File: src/rtl/seq_scan_controller.sv
// Serialises a latched word MSB-first and scores a PAT_W-bit Moore pattern match
// on the stream, reporting the hit count with a one-cycle done pulse.
module seq_scan_controller #(
    parameter int unsigned WORD_W = 20,
    parameter int unsigned PAT_W  = 4,
    parameter int unsigned CNT_W  = 5
) (
    input  logic              clk,
    input  logic              rst,
    input  logic              in_valid,
    output logic              in_ready,
    input  logic [WORD_W-1:0] in_word,
    input  logic [PAT_W-1:0]  pattern,
    input  logic              overlap,
    output logic              x_out,
    output logic              x_valid,
    output logic              hit,
    output logic [CNT_W-1:0]  hit_count,
    output logic              done,
    output logic              busy
);

    localparam int unsigned IDX_W  = (WORD_W > 1) ? $clog2(WORD_W) : 1;
    localparam int unsigned FILL_W = $clog2(PAT_W + 1);

    typedef enum logic [1:0] {
        ST_IDLE,
        ST_SHIFT,
        ST_REPORT
    } state_t;

    state_t              state_q, state_d;
    logic [WORD_W-1:0]   word_q, word_d;
    logic [PAT_W-1:0]    pat_q, pat_d;
    logic                ovl_q, ovl_d;
    logic [PAT_W-1:0]    hist_q, hist_d;
    logic [FILL_W-1:0]   fill_q, fill_d;
    logic [IDX_W-1:0]    idx_q, idx_d;
    logic [CNT_W-1:0]    cnt_q, cnt_d;
    logic                hit_q, hit_d;

    logic [FILL_W-1:0]   fill_inc;
    logic                match;

    always_comb begin
        state_d  = state_q;
        word_d   = word_q;
        pat_d    = pat_q;
        ovl_d    = ovl_q;
        hist_d   = hist_q;
        fill_d   = fill_q;
        idx_d    = idx_q;
        cnt_d    = cnt_q;
        hit_d    = hit_q;
        fill_inc = fill_q;
        match    = 1'b0;

        case (state_q)
            ST_IDLE: begin
                if (in_valid) begin
                    word_d  = in_word;
                    pat_d   = pattern;
                    ovl_d   = overlap;
                    hist_d  = '0;
                    fill_d  = '0;
                    idx_d   = '0;
                    cnt_d   = '0;
                    hit_d   = 1'b0;
                    state_d = ST_SHIFT;
                end
            end
            ST_SHIFT: begin
                // The bit on x_out this cycle enters the history at the edge.
                hist_d   = {hist_q[PAT_W-2:0], word_q[WORD_W-1]};
                word_d   = {word_q[WORD_W-2:0], 1'b0};
                fill_inc = (fill_q == FILL_W'(PAT_W)) ? fill_q : fill_q + FILL_W'(1);
                match    = (fill_inc == FILL_W'(PAT_W)) && (hist_d == pat_q);
                hit_d    = match;
                if (match && (cnt_q != '1)) begin
                    cnt_d = cnt_q + CNT_W'(1);
                end
                // Non-overlapping mode demands PAT_W fresh bits after each hit.
                fill_d = (match && !ovl_q) ? '0 : fill_inc;
                idx_d  = idx_q + IDX_W'(1);
                if (idx_q == IDX_W'(WORD_W - 1)) begin
                    state_d = ST_REPORT;
                end
            end
            ST_REPORT: begin
                hit_d   = 1'b0;
                state_d = ST_IDLE;
            end
            default: begin
                state_d = ST_IDLE;
            end
        endcase
    end

    always_ff @(posedge clk) begin
        if (rst) begin
            state_q <= ST_IDLE;
            word_q  <= '0;
            pat_q   <= '0;
            ovl_q   <= 1'b0;
            hist_q  <= '0;
            fill_q  <= '0;
            idx_q   <= '0;
            cnt_q   <= '0;
            hit_q   <= 1'b0;
        end else begin
            state_q <= state_d;
            word_q  <= word_d;
            pat_q   <= pat_d;
            ovl_q   <= ovl_d;
            hist_q  <= hist_d;
            fill_q  <= fill_d;
            idx_q   <= idx_d;
            cnt_q   <= cnt_d;
            hit_q   <= hit_d;
        end
    end

    // Outputs are forced low for the whole time rst is asserted, not just after its edge.
    assign in_ready  = !rst && (state_q == ST_IDLE);
    assign x_valid   = !rst && (state_q == ST_SHIFT);
    assign x_out     = !rst && (state_q == ST_SHIFT) && word_q[WORD_W-1];
    assign hit       = !rst && hit_q;
    assign done      = !rst && (state_q == ST_REPORT);
    assign busy      = !rst && (state_q != ST_IDLE);
    assign hit_count = rst ? '0 : cnt_q;

endmodule
File: config.mk
export PLATFORM = ihp-sg13g2
export DESIGN_NAME = seq_scan_controller
export DESIGN_NICKNAME = d
export VERILOG_FILES = /design/src/rtl/seq_scan_controller.sv
export SDC_FILE = /design/constraint.sdc
export NUM_CORES = 1
export LEC_CHECK = 0
export BUFFER_PORTS_ARGS = -buffer_cell sg13g2_buf_2
export CAP_MARGIN = 20
export CORE_MARGIN = 18
export CORE_UTILIZATION = 50
export CTS_CLUSTER_DIAMETER = 60
export DETAILED_ROUTE_END_ITERATION = 8
export GPL_TIMING_DRIVEN = 0
export PLACE_DENSITY = 0.84
export SLEW_MARGIN = 15
export SYNTH_ARGS = -nofsm -noshare
export SYNTH_HDL_FRONTEND = slang
export SYNTH_SLANG_ARGS = --single-unit
File: constraint.sdc
create_clock -name clk -period 1.4 [get_ports clk]
set_input_delay 0.28 -clock clk [delete_from_list [all_inputs] [get_ports clk]]
set_output_delay 0.28 -clock clk [all_outputs]
set_load 0.005 [all_outputs]
==> run_results.csv, run 1 <==
group,metric,value,unit
status,outcome,"finished clean",
final_layout,areaGrowthSynthToFinish,24.9,%
synth,yosysMostFrequentCell,"nand2_1",
sta,clock.fmax,752,MHz
global_routing,grt_max_degree,9,
drt,antenna_left,0,
min_path,hp-class,"in -> reg",
synth,seq_area_frac_synth,0.509,
synth,ys.warnings.count,1,
run,drv_cap,0,
placed_design,placed_cell_area,5030,µm²
drt,dr.pass1.iters,7,
floorplanning,die_h,128,µm
final_layout,multiInputGateArea,1890,µm²
global_routing,grt_pass1_wl,13400,µm
sta,setup_viol,0,
floorplanning,die_width,128,µm
setup_path,slowest_delay,0.20,ns
sta,period_needed,1.33,ns
synth,synth_ff_type,"dfrbpq_1",
pwr,powerDensity,486,nW/µm²
synth,yosysTopAreaCell,"dfrbpq_1",
drt,vias_per_cell,5.44,
clock_tree,cts_tree,"done",
placed_design,dp_hpwl,6740,µm
final_layout,fillers,460,
synth,yosysTopAreaCellShare,0.509,
sta,drv_fanout,0,
clock_tree,htree_levels,3,
sta,worstMarginPinSlew,0.212,ns
synth,synthTopCellsByCount,"nand2_1 (56), a21oi_1 (49), dfrbpq_1 (44)",
min_path,hp-start,"pattern[2]",
sta,hold_viol,0,
final_layout,ff_latch_area,2160,µm²
floorplanning,pin_count,39,
floorplanning,start_util,0.509,
final_layout,drive_gt1_frac,0.172,
sta,relSlewSlack,0.915,
clock_tree,cts_made_buffers,9,
final_layout,fin_util,0.636,
drt,routed.top_layer,"Metal4",
drt,drc,0,
setup_path,setup.worst_path.start,"state_q[0]",
placed_design,portBuffers,38,
synth,avgSynthCellArea,14.7,µm²
floorplanning,coreArea,8320,µm²
sta,rsz0062_at_grt,"false",
synth,syn_inst,288,
global_routing,overflow,0,
global_routing,grt.total_usage,0.0742,
sta,fin_worst_skew,0.00559,ns
synth,yosysUniqueCellTypes,24,
drt,route.metal3.wl,3290,µm
drt,drt-metal2-wl,4930,µm
final_layout,fin_area,5290,µm²
clock_tree,root_buffer,"buf_4",
clock_tree,insertion_delay,0.23,ns
setup_path,critical-path-slowest-cell,"dfrbpq_2",
clock_tree,clock_path_buffers,2,
floorplanning,dieArea,16400,µm²
final_layout,diodes,0,
setup_path,crit_arrival,1.05,ns
global_routing,grt_pass1_vias,2192,
setup_path,r2r_start,"state_q[1]",
clock_tree,clkTransAtPathRegs,0.05,ns
pwr,vdd_drop_max,0.00526,V
setup_path,critical_path_peak_fanout,8,
sta,fin_crit_sh,0.950,
clock_tree,cts.sinks,44,
floorplanning,num_rows,24,
pwr,power_leakage,208,nW
floorplanning,n_tap_cell,0,
sta,drv_slew,0,
setup_path,cp_cell_sequence,"buf_2 -> buf_4 -> nand2b_1 -> buf_4 -> nor2_2 -> and2_1 -> buf_2",
synth,ys_ff_latch,44,
global_routing,antenna_found_initial,0,
setup_path,critPathLaunchType,"flop",
setup_path,crit_required,1.12,ns
drt,wl_metal4,309,µm
final_layout,nNetsFinal,433,
placed_design,gp_congestion,0.448,
drt,wirelength,8530,µm
synth,netlist_area,4240,µm²
drt,drt_iter0_drc,157,
setup_path,cp-end-kind,"primary output",
drt,num_vias,2213,
setup_path,setup.worst_path.class,"reg -> out",
drt,avgRoutedWirePerCell,21.0,µm
synth,synth_area_leaders,"dfrbpq_1 (51%), a21oi_1 (10%), nand2_1 (9.6%)",
[per-layer routing]
metal,up-vias,track usage
Metal2,963,0.206
Metal3,62,0.103
Metal4,0,0
Metal1,1188,-
Metal5,-,0
[path summary, 6_finish.rpt]
kind / endpoint / slack, ns / cells after the start
setup reg to reg: cnt_q[1] / 0.08 / 10
setup / recovery: x_out / 0.07 / 7
hold reg to reg: pat_q[1] / 0.31 / 2
hold / removal: pat_q[2] / 0.22 / 3
[report_power, final]
| group | switching (W) | internal, W |
|---|---|---|
| Combinational | 0.000154 | 0.000106 |
| Clock | 0.000276 | 0.000245 |
| Sequential | 0.0000245 | 0.00177 |
[logic make-up (layout without fill, tap and decap cells)]
| family | after synthesis | in the layout | synth area share |
|---|---|---|---|
| mux | 2 | 2 | 0.00857 |
| flops | 44 | 44 | 0.509 |
| xor+xnor | 5 | 5 | 0.0171 |
| compound gates | 74 | 74 | 0.164 |
| other cells | 1 | 44 | 0.00171 |
| buf+inv | 27 | 103 | 0.0445 |
| simple gates | 135 | 135 | 0.255 |
[area by class of cell]
| type | count | area share |
|---|---|---|
| Buffer | 19 | 0.0298 |
| Multi-Input combinational cell | 216 | 0.357 |
| Clock inverter | 4 | 0.00411 |
| Clock buffer | 9 | 0.0247 |
| Tie cell | 44 | 0.0603 |
| Timing Repair Buffer | 63 | 0.108 |
| Sequential cell | 44 | 0.408 |
| Inverter | 8 | 0.00823 |
[cell usage in the layout (no fill, tap or decap), drive strengths merged, types with 3 or more instances in the layout]
master	instances
inv	12
nor4	3
nor2b	6
xor2	4
a21o	3
and2	9
o21ai	14
a22oi	8
nand2	56
nand2b	3
a21oi	49
nor3	7
nand3	4
buf	91
tiehi	44
nor2	42
dfrbpq	44
[flip-flops by register name, summed over array words and instances (netlist names)]
signal / cells
word_q: 20
cnt_q: 5
idx_q: 5
pat_q: 4
fill_q: 3
hist_q: 3
state_q: 2
hit_q: 1
ovl_q: 1
[what timing repair did]
action / 4_1_cts / 5_1_grt
setup buffers: 3 / 3
hold buffers: 0 / 0
gates resized for setup: 11 / 12
hold endpoints to repair: 0 / 0
pin swaps: 2 / 2
setup endpoints to repair: 27 / 29
[per-stage QoR]
| stage | total power [W] | TNS [ns] | setup WS [ns] | hold WS (ns) | std cells |
|---|---|---|---|---|---|
| global placement | 0.00202 | 0 | 0.0970 | 0.293 | 369 |
| global route | 0.00267 | 0 | 0.00740 | 0.206 | 407 |
| floorplan | 0.00195 | 0 | 0.305 | 0.279 | 331 |
| CTS | 0.00257 | 0 | 0.00659 | 0.217 | 404 |
| detailed placement | 0.00205 | -1.99 | -0.121 | 0.296 | 388 |
| finish | 0.00257 | 0 | 0.0700 | 0.221 | 407 |
[worst max-delay path, delay by kind of cell, from the launching register on]
family,cells,cell delay [ns]
buf+inv,4,0.37
flops,1,0.20
simple gates,3,0.26
Power figures use the tool's default switching activity.
==> run 2, diff against run 1 <==
--- a/config.mk
+++ b/config.mk
@@ -5,6 +5,7 @@
 export SDC_FILE = /design/constraint.sdc
 export NUM_CORES = 1
 export LEC_CHECK = 0
+export ABC_AREA = 1
 export BUFFER_PORTS_ARGS = -buffer_cell sg13g2_buf_2
 export CAP_MARGIN = 20
 export CORE_MARGIN = 18
==> run_results.csv, run 2 <==
group,metric,value,unit
pwr,vdd_drop_max,0.00394,V
global_routing,grt_pass1_wl,12000,µm
sta,rsz0062_at_grt,"false",
setup_path,cp-endpoint,"hit_count[0]",
drt,num_vias,2035,
setup_path,setup.worst_path.start,"rst",
sta,fin_crit_sh,0.911,
status,outcome,"finished clean",
pwr,p_switching,0.000491,W
final_layout,fin_area,5010,µm²
sta,setup_viol,0,
placed_design,pre_cts_ws,-0.0167,ns
sta,drv_fanout,0,
placed_design,portBuffers,38,
clock_tree,cts.sinks,44,
drt,wirelength,7390,µm
final_layout,diodes,0,
synth,yosysMostFrequentCell,"a21oi_1",
drt,dr.pass1.iters,4,
setup_path,r2r_start,"state_q[0]",
floorplanning,coreArea,7850,µm²
pwr,total_power,0.00265,W
final_layout,largestRegisters,"word_q: 20 flops, cnt_q: 5 flops, idx_q: 5 flops",
drt,antenna_left,0,
clock_tree,clock_path_buffers,2,
final_layout,top_register,"word_q",
global_routing,antenna_found_initial,0,
setup_path,crit_required,1.12,ns
drt,vias_per_cell,5.38,
synth,seq_area_frac_synth,0.527,
setup_path,crit_arrival,0.99,ns
pwr,power_leakage,194,nW
placed_design,gp_congestion,0.474,
setup_path,cp-end-kind,"primary output",
floorplanning,die_h,126,µm
placed_design,place_inst,365,
setup_path,ff2ff_path_depth,8,
synth,syn_inst,271,
synth,netlist_area,4090,µm²
synth,avgSynthCellArea,15.1,µm²
sta,drv_slew,0,
final_layout,fin_util,0.639,
clock_tree,root_buffer,"buf_4",
clock_tree,cts_setup_buffers,0,
min_path,hp-class,"in -> reg",
pwr,clkPwrFrac,0.199,
setup_path,critPathLaunchType,"primary input",
clock_tree,clkTransAtPathRegs,0.04,ns
pwr,powerDensity,528,nW/µm²
final_layout,largest_reg_flops,20,
sta,period_needed,1.27,ns
synth,ys_ff_latch,44,
sta,fin_worst_skew,0.00483,ns
floorplanning,n_tap_cell,0,
synth,synthTopCellsByCount,"a21oi_1 (46), dfrbpq_1 (44), nand2_1 (30), o21ai_1 (30)",
floorplanning,num_rows,23,
pwr,p_seq_frac,0.694,
placed_design,dp_hpwl,5780,µm
final_layout,areaGrowthSynthToFinish,22.5,%
synth,synth_ff_type,"dfrbpq_1",
floorplanning,dieArea,16000,µm²
sta,worstMarginPinSlew,0.251,ns
setup_path,worstReg2RegEnd,"word_q[15]",
floorplanning,pin_count,39,
global_routing,grt_max_degree,9,
clock_tree,cts_hold_buffers,0,
final_layout,drive_gt1_frac,0.185,
pwr,intPower,0.00216,W
global_routing,overflow,0,
synth,yosysTopAreaCell,"dfrbpq_1",
clock_tree,cts_tree,"done",
setup_path,r2r_slack,0.20,ns
pwr,combPwrFrac,0.107,
sta,relSlewSlack,0.900,
drt,drc,0,
sta,clock.fmax,784,MHz
clock_tree,post_cts_resized,3,
floorplanning,start_util,0.522,
sta,finalWorstSetupSlack,0.125,ns
pwr,swShare,0.185,
final_layout,nNetsFinal,404,
global_routing,grt_pass1_vias,2063,
synth,synth_area_leaders,"dfrbpq_1 (53%), a21oi_1 (10%), o21ai_1 (6.6%)",
setup_path,critical_path_peak_fanout,8,
synth,yosysUniqueCellTypes,22,
clock_tree,htree_levels,3,
placed_design,placed_cell_area,4840,µm²
final_layout,layout.cells.non_filler,378,
final_layout,final_common_cell,"buf_2",
global_routing,grt.total_usage,0.0681,
sta,hold_viol,0,
clock_tree,cts_made_buffers,9,
synth,ys.warnings.count,1,
setup_path,setup.worst_path.class,"in -> out",
clock_tree,insertion_delay,0.23,ns
drt,drt_iter0_drc,114,
synth,yosysTopAreaCellShare,0.527,
floorplanning,die_width,126,µm
final_layout,final_cell_mix,"buf_2 (47), a21oi_1 (46), dfrbpq_1 (44), tiehi (44)",
run,drv_cap,0,
drt,avgRoutedWirePerCell,19.5,µm
## run 2: changes by cell type after synthesis, moves of 9 or more
cell     change
nand2_1     -26
nor2_1      -19
o21ai_1     +16
inv_1       +15
nor2b_1     +15
and2_1       -9
## run 2: stage by stage
step	hold WS [ns]	setup TNS, ns
floorplan	0.263	0
global placement	0.275	0
detailed placement	0.280	-0.0580
CTS	0.216	0
global route	0.205	0
finish	0.225	0
## run 2: cells by family (layout without fill, tap and decap cells)
| group | count (synthesis) | in the layout | synth area share |
|---|---|---|---|
| buf+inv | 38 | 102 | 0.0598 |
| compound gates | 86 | 86 | 0.200 |
| xor+xnor | 5 | 5 | 0.0177 |
| other cells | 1 | 44 | 0.00177 |
| simple gates | 97 | 97 | 0.194 |
| flops | 44 | 44 | 0.527 |
## run 2: cell type report
class	count	area, µm²
sequential	44	2160
inverter	25	143
clock inverter	4	21.8
multi-input combinational	188	1690
clock buffer	9	131
buffer	13	105
fill	431	2830
tie	44	319
timing repair buffer	51	445
## run 2: worst min-delay path by stage
stage | start | to | slack, ns | cells past startpoint
after CTS | pattern[0] | pat_q[0] | 0.22 | 3
final | pattern[0] | pat_q[0] | 0.23 | 3
after global placement | idx_q[1] | idx_q[1] | 0.28 | 2
after global routing | pattern[0] | pat_q[0] | 0.20 | 3
after detailed placement | idx_q[3] | idx_q[3] | 0.28 | 2
after floorplan | idx_q[4] | idx_q[4] | 0.26 | 1
## run 2: power groups by stage
stage | Clock, W | Combinational [W] | Sequential, W
2_1_floorplan | 0 | 0.000183 | 0.00185
3_3_place_gp | 0 | 0.000256 | 0.00186
3_5_place_dp | 0 | 0.000277 | 0.00186
4_1_cts | 0.000544 | 0.000280 | 0.00184
5_1_grt | 0.000589 | 0.000322 | 0.00184
6_report | 0.000527 | 0.000284 | 0.00184
## run 2: metal layers
layer,vias to the layer above,track usage,routed length [µm]
Metal5,-,0,0
Metal4,0,0.00149,259
Metal3,51,0.101,3120
Metal2,878,0.180,4010
Metal1,1106,-,-
## run 2: critical path, stage by stage
cell and delay (ns):
buf_2 0.07, buf_1 0.10, buf_2 0.15, buf_1 0.11
buf_2 0.14, nor2_1 0.06, buf_2 0.08
==> run 3, diff against run 2 <==
--- a/config.mk
+++ b/config.mk
@@ -13,6 +13,7 @@
 export CTS_CLUSTER_DIAMETER = 60
 export DETAILED_ROUTE_END_ITERATION = 8
 export GPL_TIMING_DRIVEN = 0
+export MAX_ROUTING_LAYER = Metal4
 export PLACE_DENSITY = 0.84
 export SLEW_MARGIN = 15
 export SYNTH_ARGS = -nofsm -noshare
==> run_results.csv, run 3 (synthesis results as in run 2) <==
group,metric,value,unit
sta,worstMarginPinSlew,0.259,ns
floorplanning,num_rows,23,
global_routing,grt_pass1_wl,12000,µm
sta,drv_fanout,0,
min_path,hp-class,"in -> reg",
sta,relSlewSlack,0.897,
run,drv_cap,0,
sta,period_needed,1.28,ns
drt,num_vias,2011,
setup_path,cp_cell_sequence,"buf_2 -> buf_1 -> buf_2 -> buf_1 -> buf_2 -> nor2_1 -> buf_2",
global_routing,grt_pass1_vias,2077,
setup_path,r2r_slack,0.20,ns
floorplanning,die_h,126,µm
sta,fin_worst_skew,0.00487,ns
setup_path,setup.worst_path.class,"in -> out",
setup_path,slowest_delay,0.15,ns
setup_path,critPathLaunchType,"primary input",
drt,vias_per_cell,5.32,
pwr,powerDensity,528,nW/µm²
final_layout,layout.cells.non_filler,378,
clock_tree,root_buffer,"buf_4",
drt,wirelength,7410,µm
floorplanning,dieArea,16000,µm²
sta,rsz0062_at_grt,"false",
final_layout,diodes,0,
setup_path,crit_required,1.12,ns
floorplanning,pin_count,39,
drt,drt_iter0_drc,110,
clock_tree,htree_levels,3,
sta,hold_viol,0,
setup_path,crit_arrival,1.00,ns
final_layout,largestRegisters,"word_q: 20 flops, cnt_q: 5 flops, idx_q: 5 flops",
clock_tree,cts.sinks,44,
placed_design,gp_congestion,0.590,
sta,fin_setup_tns,0,ns
final_layout,fillers,431,
clock_tree,cts_hold_buffers,0,
setup_path,critical-path-slowest-cell,"buf_2",
drt,drc,0,
setup_path,cp-end-kind,"primary output",
setup_path,cpLargestDelayFamily,"buffers and inverters",
setup_path,critPathBufInv,6,
final_layout,largest_reg_flops,20,
drt,dr.pass1.iters,4,
floorplanning,coreArea,7850,µm²
min_path,hp-start,"pattern[0]",
status,outcome,"finished clean",
final_layout,multiInputGateArea,1690,µm²
pwr,vdd_drop_max,0.00394,V
sta,clock.fmax,782,MHz
final_layout,nNetsFinal,404,
min_path,holdPathEnd,"pat_q[0]",
drt,antenna_left,0,
setup_path,path_common_cell,"buf_2",
sta,fin_crit_sh,0.914,
setup_path,worstReg2RegEnd,"word_q[15]",
clock_tree,clock_path_buffers,2,
floorplanning,n_tap_cell,0,
global_routing,grt.total_usage,0.0948,
sta,setup_viol,0,
placed_design,dp_hpwl,5780,µm
clock_tree,clkTransAtPathRegs,0.04,ns
floorplanning,die_width,126,µm
final_layout,ff_latch_area,2160,µm²
clock_tree,insertion_delay,0.23,ns
final_layout,top_register,"word_q",
pwr,power_leakage,194,nW
setup_path,critical_path_peak_fanout,8,
sta,drv_slew,0,
clock_tree,cts_made_buffers,9,
placed_design,place_inst,365,
global_routing,overflow,0,
final_layout,final_common_cell,"buf_2",
placed_design,portBuffers,38,
global_routing,antenna_found_initial,0,
final_layout,final_cell_mix,"buf_2 (47), a21oi_1 (46), dfrbpq_1 (44), tiehi (44)",
final_layout,drive_gt1_frac,0.185,
clock_tree,cts_tree,"done",
floorplanning,start_util,0.522,
setup_path,path_depth,7,
setup_path,r2r_start,"state_q[0]",
final_layout,areaGrowthSynthToFinish,22.5,%
drt,avgRoutedWirePerCell,19.6,µm
global_routing,grt_max_degree,9,
min_path,hold-path-cell-count,3,
clock_tree,cts_setup_buffers,0,
setup_path,ff2ff_path_depth,8,
## run 3: cell counts in the layout (fill, tap and decap cells not counted)
Identical to the previous run, type by type.
## run 3: power breakdown
| group | internal [W] | switching (W) | total [W] |
|---|---|---|---|
| Clock | 0.000245 | 0.000280 | 0.000525 |
| Sequential | 0.00180 | 0.0000371 | 0.00184 |
| Combinational | 0.000111 | 0.000172 | 0.000284 |
| Total | 0.00216 | 0.000490 | 0.00265 |
## run 3: worst register-to-register path, stage by stage, from the launching register on
cell and delay (ns):
dfrbpq_1 0.21, inv_1 0.06, nor2_2 0.08, buf_2 0.11, buf_2 0.13, buf_2 0.12, buf_1 0.17, a21oi_1 0.11
a21oi_1 0.09
## run 3: layout make-up
class	count	area share
Sequential cell	44	0.430
Clock buffer	9	0.0261
Inverter	25	0.0286
Tie cell	44	0.0637
Buffer	13	0.0210
Clock inverter	4	0.00434
Timing Repair Buffer	51	0.0887
Multi-Input combinational cell	188	0.338
## run 3: what timing repair did
item	CTS	global route
gates resized for setup	3	4
cloned	0	0
setup endpoints to repair	5	16
endpoints found under the hold margin	0	0
## run 3: how the worst max path moves through the flow
stage | to | startpoint | slack (ns)
global route | x_out | state_q[0] | 0.01
finish | hit_count[0] | rst | 0.12
detailed placement | busy | rst | -0.02
CTS | x_out | state_q[0] | 0.01
global placement | hit_count[0] | rst | 0.14
floorplan | cnt_q[2] | fill_q[1] | 0.42
## run 3: metrics by stage
stage                     instance area [µm²]   util  setup WS (ns)  total power (W)  hold slack [ns]
final                                    5010  0.639          0.121          0.00265            0.225
after global routing                     5010  0.639         0.0116          0.00275            0.205
after CTS                                5000  0.638         0.0115          0.00266            0.216
after detailed placement                 4840  0.617        -0.0167          0.00214            0.280
after global placement                   4750  0.605          0.143          0.00211            0.275
after floorplan                          4410      -          0.424          0.00203            0.263
## run 3: metal layers
layer | global-route usage | up-vias | share of wire | wire [µm]
Metal1 | - | 1103 | - | -
Metal2 | 0.180 | 861 | 0.56 | 4130
Metal3 | 0.101 | 47 | 0.42 | 3100
Metal4 | 0.00149 | 0 | 0.025 | 188
Metal5 | - | - | 0 | 0
